### src/rtl/fft_butterfly_pipe_if.sv
// Butterfly stream interface: one beat carries E, O, W and the inverse flag; results return on the same bundle.
interface fft_butterfly_pipe_if #(
    parameter int SAMPLE_W  = 16,
    parameter int TWIDDLE_W = 16
);
    logic                        in_valid;
    logic                        in_ready;
    logic                        inverse;
    logic signed [SAMPLE_W-1:0]  even_re;
    logic signed [SAMPLE_W-1:0]  even_im;
    logic signed [SAMPLE_W-1:0]  odd_re;
    logic signed [SAMPLE_W-1:0]  odd_im;
    logic signed [TWIDDLE_W-1:0] tw_re;
    logic signed [TWIDDLE_W-1:0] tw_im;
    logic                        out_valid;
    logic                        out_ready;
    logic signed [SAMPLE_W-1:0]  sum_re;
    logic signed [SAMPLE_W-1:0]  sum_im;
    logic signed [SAMPLE_W-1:0]  diff_re;
    logic signed [SAMPLE_W-1:0]  diff_im;
    logic                        ovf;
    logic                        ovf_clr;

    modport slave (
        input  in_valid, inverse, even_re, even_im, odd_re, odd_im, tw_re, tw_im,
        input  out_ready, ovf_clr,
        output in_ready, out_valid, sum_re, sum_im, diff_re, diff_im, ovf
    );

    modport master (
        output in_valid, inverse, even_re, even_im, odd_re, odd_im, tw_re, tw_im,
        output out_ready, ovf_clr,
        input  in_ready, out_valid, sum_re, sum_im, diff_re, diff_im, ovf
    );
endinterface

### src/rtl/fft_butterfly_pipe.sv
// Radix-2 DIT butterfly X = E + W*O, Y = E - W*O with rounding, scaling and saturation.
// Latency 3 cycles accept-to-out_valid; one beat per cycle when unstalled.
// Backpressure: a held result (out_valid & ~out_ready) freezes every stage and drops in_ready.
module fft_butterfly_pipe #(
    parameter int SAMPLE_W    = 16,
    parameter int TWIDDLE_W   = 16,
    parameter int SCALE_SHIFT = 1
) (
    input logic                 clk,
    input logic                 rst,
    fft_butterfly_pipe_if.slave bus
);
    localparam int PW = SAMPLE_W + TWIDDLE_W;
    localparam int AW = SAMPLE_W + 2;

    localparam logic signed [TWIDDLE_W-1:0] TW_MIN = {1'b1, {(TWIDDLE_W-1){1'b0}}};
    localparam logic signed [TWIDDLE_W-1:0] TW_MAX = ~TW_MIN;
    localparam logic signed [PW:0]          RND_Q  = (PW+1)'(1) <<< (TWIDDLE_W-2);
    localparam logic signed [AW-1:0]        RND_S  = AW'((1 << SCALE_SHIFT) >> 1);
    localparam logic signed [AW-1:0]        S_MAX  = {3'b000, {(SAMPLE_W-1){1'b1}}};
    localparam logic signed [AW-1:0]        S_MIN  = {3'b111, {(SAMPLE_W-1){1'b0}}};

    typedef struct packed {
        logic signed [SAMPLE_W-1:0]  e_re, e_im, o_re, o_im;
        logic signed [TWIDDLE_W-1:0] w_re, w_im;
    } s1_t;

    typedef struct packed {
        logic signed [SAMPLE_W-1:0] e_re, e_im;
        logic signed [PW-1:0]       rr, ii, ri, ir;
    } s2_t;

    s1_t s1_q, s1_d;
    s2_t s2_q, s2_d;
    logic s1_vld, s2_vld, s3_vld;
    logic adv;
    logic ovf_q;
    logic [3:0][SAMPLE_W-1:0] out_q;

    logic signed [PW:0]         p_re, p_im;
    logic signed [AW-1:0]       q_re, q_im, e_re_x, e_im_x;
    logic signed [AW-1:0]       lane [4];
    logic signed [AW-1:0]       lane_sc [4];
    logic [3:0][SAMPLE_W-1:0]   lane_sat;
    logic [3:0]                 clip;

    assign adv          = bus.out_ready | ~s3_vld;
    assign bus.in_ready = adv;
    assign bus.out_valid = s3_vld;
    assign bus.sum_re   = out_q[0];
    assign bus.sum_im   = out_q[1];
    assign bus.diff_re  = out_q[2];
    assign bus.diff_im  = out_q[3];
    assign bus.ovf      = ovf_q;

    // Conjugating W for the inverse transform; -1.0 has no positive twin, so it clips to +max.
    always_comb begin
        s1_d.e_re = bus.even_re;
        s1_d.e_im = bus.even_im;
        s1_d.o_re = bus.odd_re;
        s1_d.o_im = bus.odd_im;
        s1_d.w_re = bus.tw_re;
        s1_d.w_im = bus.tw_im;
        if (bus.inverse) s1_d.w_im = (bus.tw_im == TW_MIN) ? TW_MAX : -bus.tw_im;
    end

    always_comb begin
        s2_d.e_re = s1_q.e_re;
        s2_d.e_im = s1_q.e_im;
        s2_d.rr   = PW'($signed(s1_q.o_re)) * PW'($signed(s1_q.w_re));
        s2_d.ii   = PW'($signed(s1_q.o_im)) * PW'($signed(s1_q.w_im));
        s2_d.ri   = PW'($signed(s1_q.o_re)) * PW'($signed(s1_q.w_im));
        s2_d.ir   = PW'($signed(s1_q.o_im)) * PW'($signed(s1_q.w_re));
    end

    always_comb begin
        p_re   = $signed({s2_q.rr[PW-1], s2_q.rr}) - $signed({s2_q.ii[PW-1], s2_q.ii});
        p_im   = $signed({s2_q.ri[PW-1], s2_q.ri}) + $signed({s2_q.ir[PW-1], s2_q.ir});
        q_re   = AW'((p_re + RND_Q) >>> (TWIDDLE_W-1));
        q_im   = AW'((p_im + RND_Q) >>> (TWIDDLE_W-1));
        e_re_x = {{2{s2_q.e_re[SAMPLE_W-1]}}, s2_q.e_re};
        e_im_x = {{2{s2_q.e_im[SAMPLE_W-1]}}, s2_q.e_im};
        lane[0] = e_re_x + q_re;
        lane[1] = e_im_x + q_im;
        lane[2] = e_re_x - q_re;
        lane[3] = e_im_x - q_im;
        lane_sat = '0;
        clip     = '0;
        for (int k = 0; k < 4; k++) begin
            lane_sc[k] = (lane[k] + RND_S) >>> SCALE_SHIFT;
            if (lane_sc[k] > S_MAX) begin
                lane_sat[k] = S_MAX[SAMPLE_W-1:0];
                clip[k]     = 1'b1;
            end else if (lane_sc[k] < S_MIN) begin
                lane_sat[k] = S_MIN[SAMPLE_W-1:0];
                clip[k]     = 1'b1;
            end else begin
                lane_sat[k] = lane_sc[k][SAMPLE_W-1:0];
            end
        end
    end

    always_ff @(posedge clk) begin
        if (rst) begin
            s1_vld <= 1'b0;
            s2_vld <= 1'b0;
            s3_vld <= 1'b0;
            s1_q   <= '0;
            s2_q   <= '0;
            out_q  <= '0;
            ovf_q  <= 1'b0;
        end else begin
            if (adv) begin
                s1_vld <= bus.in_valid;
                s2_vld <= s1_vld;
                s3_vld <= s2_vld;
                s1_q   <= s1_d;
                s2_q   <= s2_d;
                if (s2_vld) out_q <= lane_sat;
            end
            // Clear wins over a saturation landing in the same cycle.
            if (bus.ovf_clr)                    ovf_q <= 1'b0;
            else if (adv && s2_vld && |clip)    ovf_q <= 1'b1;
        end
    end
endmodule

### src/flat_wrapper.sv
// flat-port wrapper written by rule: the top's interface ports become plain ports
module fft_butterfly_pipe_flat 
#(
    parameter int SAMPLE_W    = 16,
    parameter int TWIDDLE_W   = 16,
    parameter int SCALE_SHIFT = 1
)
  (clk, rst, bus_in_valid, bus_inverse, bus_even_re, bus_even_im, bus_odd_re, bus_odd_im, bus_tw_re, bus_tw_im, bus_out_ready, bus_ovf_clr, bus_in_ready, bus_out_valid, bus_sum_re, bus_sum_im, bus_diff_re, bus_diff_im, bus_ovf);
  fft_butterfly_pipe_if #(.SAMPLE_W(SAMPLE_W), .TWIDDLE_W(TWIDDLE_W)) bus_i ();
  input logic clk;
  input logic rst;
  input wire logic [$bits(bus_i.in_valid)-1:0] bus_in_valid;
  input wire logic [$bits(bus_i.inverse)-1:0] bus_inverse;
  input wire logic [$bits(bus_i.even_re)-1:0] bus_even_re;
  input wire logic [$bits(bus_i.even_im)-1:0] bus_even_im;
  input wire logic [$bits(bus_i.odd_re)-1:0] bus_odd_re;
  input wire logic [$bits(bus_i.odd_im)-1:0] bus_odd_im;
  input wire logic [$bits(bus_i.tw_re)-1:0] bus_tw_re;
  input wire logic [$bits(bus_i.tw_im)-1:0] bus_tw_im;
  input wire logic [$bits(bus_i.out_ready)-1:0] bus_out_ready;
  input wire logic [$bits(bus_i.ovf_clr)-1:0] bus_ovf_clr;
  output wire logic [$bits(bus_i.in_ready)-1:0] bus_in_ready;
  output wire logic [$bits(bus_i.out_valid)-1:0] bus_out_valid;
  output wire logic [$bits(bus_i.sum_re)-1:0] bus_sum_re;
  output wire logic [$bits(bus_i.sum_im)-1:0] bus_sum_im;
  output wire logic [$bits(bus_i.diff_re)-1:0] bus_diff_re;
  output wire logic [$bits(bus_i.diff_im)-1:0] bus_diff_im;
  output wire logic [$bits(bus_i.ovf)-1:0] bus_ovf;
  assign bus_i.in_valid = bus_in_valid;
  assign bus_i.inverse = bus_inverse;
  assign bus_i.even_re = bus_even_re;
  assign bus_i.even_im = bus_even_im;
  assign bus_i.odd_re = bus_odd_re;
  assign bus_i.odd_im = bus_odd_im;
  assign bus_i.tw_re = bus_tw_re;
  assign bus_i.tw_im = bus_tw_im;
  assign bus_i.out_ready = bus_out_ready;
  assign bus_i.ovf_clr = bus_ovf_clr;
  assign bus_in_ready = bus_i.in_ready;
  assign bus_out_valid = bus_i.out_valid;
  assign bus_sum_re = bus_i.sum_re;
  assign bus_sum_im = bus_i.sum_im;
  assign bus_diff_re = bus_i.diff_re;
  assign bus_diff_im = bus_i.diff_im;
  assign bus_ovf = bus_i.ovf;
  fft_butterfly_pipe #(.SAMPLE_W(SAMPLE_W), .TWIDDLE_W(TWIDDLE_W), .SCALE_SHIFT(SCALE_SHIFT)) u_core (.clk(clk), .rst(rst), .bus(bus_i));
endmodule
### config.mk
export PLATFORM = asap7
export DESIGN_NAME = fft_butterfly_pipe_flat
export DESIGN_NICKNAME = d
export VERILOG_FILES = /design/src/rtl/fft_butterfly_pipe_if.sv /design/src/rtl/fft_butterfly_pipe.sv /design/src/flat_wrapper.sv
export SDC_FILE = /design/constraint.sdc
export NUM_CORES = 2
export LEC_CHECK = 0
export ABC_AREA = 1
export ABC_CLOCK_PERIOD_IN_PS = 630
export CAP_MARGIN = 20
export CORE_UTILIZATION = 52
export CORNER = BC
export DETAILED_ROUTE_END_ITERATION = 6
export DONT_BUFFER_PORTS = 1
export HOLD_SLACK_MARGIN = 3.0
export PLACE_DENSITY = 0.81
export RECOVER_POWER = 25
export SYNTH_ARGS = -nofsm -noshare
export SYNTH_HDL_FRONTEND = slang
export SYNTH_SLANG_ARGS = --single-unit
### constraint.sdc
# times in ps, capacitances in fF
create_clock -name clk -period 630 [get_ports clk]
set_input_delay 63 -clock clk [delete_from_list [all_inputs] [get_ports clk]]
set_output_delay 63 -clock clk [all_outputs]
set_load 1 [all_outputs]
==> impl_results.rst <==
.. list-table::
   :header-rows: 1

   * - Metric
     - Value
   * - Status
     - finished with violations
   * - Violated checks
     - max-slew violations, negative setup slack
   * - Synthesized area per cell
     - roughly 0.11 um^2
   * - Final cycle utilization of the critical path
     - 1.05
   * - Mapped Nets
     - between 9,000 and 10,000
   * - Number of nets in the layout
     - 9,999
   * - Summed instance area of the synthesized netlist
     - ~930 um^2
   * - DIE AREA
     - between 1500 and 2000 um^2
   * - Post-Synthesis Cells
     - between 8,000 and 9,000
   * - Static power due to leakage
     - 727 nW
   * - Remaining number of nets flagged by the antenna check after routing
     - 0
   * - Top post-synthesis cells by count
     - INVx1 (2,047), NOR2x1 (1,364), FAx1 (925)
   * - Overall routing resource usage
     - 0.138
   * - Power density over cell area
     - approximately 15,000 nW/um^2
   * - Post-synth top flop
     - DFFHQNx1
   * - Synth top area share
     - 0.203
   * - Count of input and output buffers
     - 0
   * - Crit path required time
     - 688 ps
   * - Antenna fix cells
     - 0
   * - Design Area, Final
     - approximately 1000 um^2
   * - Cell area reported after detailed placement
     - slightly below 1000 um^2
   * - Seq/Total Area, Yosys
     - 0.101
   * - Cell occurring most often along the worst timing path
     - AO21x1
   * - Pin count of the biggest net entering global routing
     - 151
   * - Count of yosys warnings during synthesis
     - 1
   * - Most frequent cell after synthesis
     - INVx1
   * - Latest clock arrival within the worst-skew pair
     - approximately 81 ps
   * - Global-route wire length before repair
     - between 30,000 and 40,000 um
   * - Estimated wirelength of the detail-placed design
     - between 15,000 and 20,000 um
   * - Number of endpoints with negative hold slack in the final report
     - 0
   * - TritonCTS clock tree
     - built
   * - Buffer type at the clock tree root
     - BUFx8
   * - Number of vias per cell
     - just over 7
   * - Total number of vias
     - 67,800
   * - M4 layer wire length in the routed design
     - between 3000 and 4000 um
   * - Endpoint arrival time on the critical path
     - approximately 720 ps
   * - Fraction of layout instances using a drive strength above 1
     - 0.292
   * - Slowest stage delay, CP
     - just over 50 ps
   * - Core ar.
     - 1780 um^2
   * - Via count of the first global-routing pass
     - around 64,000
   * - Worst slew margin relative to its limit
     - -0.0754
   * - Grt ovf
     - 0
   * - Total length of routed wires
     - between 20,000 and 25,000 um
   * - M3 Wirelength
     - approximately 11,000 um
   * - Length in cells of the worst reg-to-reg path
     - 29
   * - Max-slew violation count
     - 53
   * - Final critical-path required period
     - 662 ps
   * - Peak clock frequency supported by timing
     - ~1.5 GHz
   * - Cells taking the most area after synthesis
     - FAx1 (20%), NOR2x1 (13%), XOR2x2 (13%)
   * - Path class of the lowest-slack min-delay path
     - in -> reg
   * - RSZ-0062 raised after global routing
     - true
   * - Routability cong.
     - roughly 0.7
   * - Initial DRC count
     - around 1,500
   * - Nature of the critical path endpoint
     - flip-flop
   * - Post-route worst setup slack
     - -31.9 ps
   * - Cell variety after synth
     - 44
   * - Ys async rst share
     - 0
   * - Nature of the critical path startpoint
     - flip-flop
   * - Count of max-cap constraint violations
     - 0
   * - Number of buffers on the longest clock path
     - 3
   * - Top sig layer
     - M6
   * - Routed length per placed instance
     - around 2.4 um
   * - Endpoints failing setup
     - 15
   * - Area growth from synthesis to layout
     - 8.69%
   * - DRC viols
     - 0
   * - Starting density of the core
     - 0.523
   * - Worst-case vdd ir drop
     - ~11 mV
   * - Boundary Pins
     - between 150 and 200
   * - Worst slew pin tran
     - roughly 340 ps
   * - CP Max Fanout
     - 4
   * - Post-route M2 wirelength
     - around 6500 um
   * - CTS Buf Count
     - 21
   * - Number of storage elements in the synthesis netlist
     - about 320
   * - Max H-tree Level
     - 1
   * - Number of sinks driven by the clock tree
     - roughly 320
   * - Clk_skew
     - between 10 and 15 ps
   * - First-pass iteration count of the detailed router
     - 6
   * - Number of placement rows
     - 156
   * - Cells on Worst Hold Path
     - 3
   * - Final TNS setup
     - -254 ps
   * - Chip Height
     - roughly 44 um
   * - Overall die width
     - about 44 um
   * - Cell type with the highest aggregate area in the netlist
     - FAx1
   * - Clock-pin slew reported for the worst setup and hold paths after clock tree synthesis
     - approximately 16 ps
   * - Setup CP Type
     - reg -> reg
   * - Critical-path cell with the highest stage delay
     - FAx1
-- stage by stage --
stage	hold slack, ps	setup slack (ps)	util	power (mW)	std cells
after floorplan	35.1	-13.4	-	12.4	8449
after global placement	35.9	-55.9	0.541	13.7	8947
after detailed placement	37.0	-57.8	0.541	13.9	8948
after CTS	3.09	-16.6	0.559	14.8	9236
after global routing	5.81	-43.2	0.568	15.6	9378
final	9.08	-31.9	0.568	15.1	9378
-- critical path, delay by kind of cell (launching register included) --
kind            cells  cell delay [ps]
fa+ha+maj           6              218
flops               1               49
simple gates        2               20
xor+xnor            2               53
buf+inv             8              119
compound gates     11              176
-- timing repair --
item | 4_1_cts | 5_1_grt
cloned | 0 | 2
hold buffers | 148 | 0
setup buffers | 102 | 142
resized for setup | 46 | 87
hold endpoints to repair | 123 | 0
endpoints found under the setup margin | 39 | 44
pin swaps | 109 | 198
-- routing by layer --
layer	global-route usage	vias up
M2	0.298	37800
M5	0.0313	41
M4	0.0578	531
M1	-	24100
M7	0	-
M3	0.284	5367
M6	0.00229	0
-- placed cells by master, fill, tap and decap left out, types with 57 or more instances in the layout --
cell	count
BUFx6f	134
INVx1	2019
NAND3x1	64
DFFHQNx1	312
OA21x2	208
INVx2	69
XOR2x2	742
AOI21x1	423
NAND2x1	458
BUFx3	534
NOR2x2	71
AND2x2	301
AOI221x1	63
BUFx2	152
OAI21x1	256
OA211x2	57
XNOR2x2	132
AO21x1	366
NOR2x1	1331
FAx1	925
-- where the power goes --
part	leakage, nW	switching [mW]	internal, mW
sequential	52.6	0.191	1.07
clock	9.03	0.362	0.355
combinational	665	7.24	5.91
-- sequential cells by signal (all words and copies together) (netlist names) --
signal and cells:
u_core.s2_q 128, u_core.s1_q 96, u_core.bus.diff_im 16, u_core.bus.diff_re 16
u_core.bus.sum_im 16, u_core.bus.sum_re 16, u_core.e_im_x 16, u_core.e_re_x 16
u_core.bus.out_valid 1, u_core.bus.ovf 1, u_core.s1_vld 1, u_core.s2_vld 1
-- logic make-up (layout without fill, tap and decap cells) --
group                      count (synthesis)  in the layout  share of synthesized area
AOI/OAI and AO/OA                       1443           1443                      0.173
xor gates and xnor gates                 883            883                      0.152
adders and majority gates                975            975                      0.210
buffers and inverters                   2434           2972                      0.126
DFF                                      324            324                      0.101
and+or+nand+nor                         2390           2390                      0.237
-- final cells by class --
type	instances	area, um^2
clock buffer	24	7.20
clock inverter	14	3.18
fill	7895	769
inverter	2096	92.9
multi-input combinational	5691	722
sequential	324	94.7
tap	391	11.4
timing repair buffer	838	80.7
-- worst paths after layout --
path / from / to / slack, ps
setup / recovery: u_core.s1_q[1] / u_core.s2_q[92] / -32
setup reg to reg: u_core.s1_q[1] / u_core.s2_q[92] / -32
hold reg to reg: u_core.s1_q[68] / u_core.e_im_x[4] / 32
hold / removal: bus_odd_re[0] / u_core.s1_q[48] / 9
(Power assumes the default switching activity.)
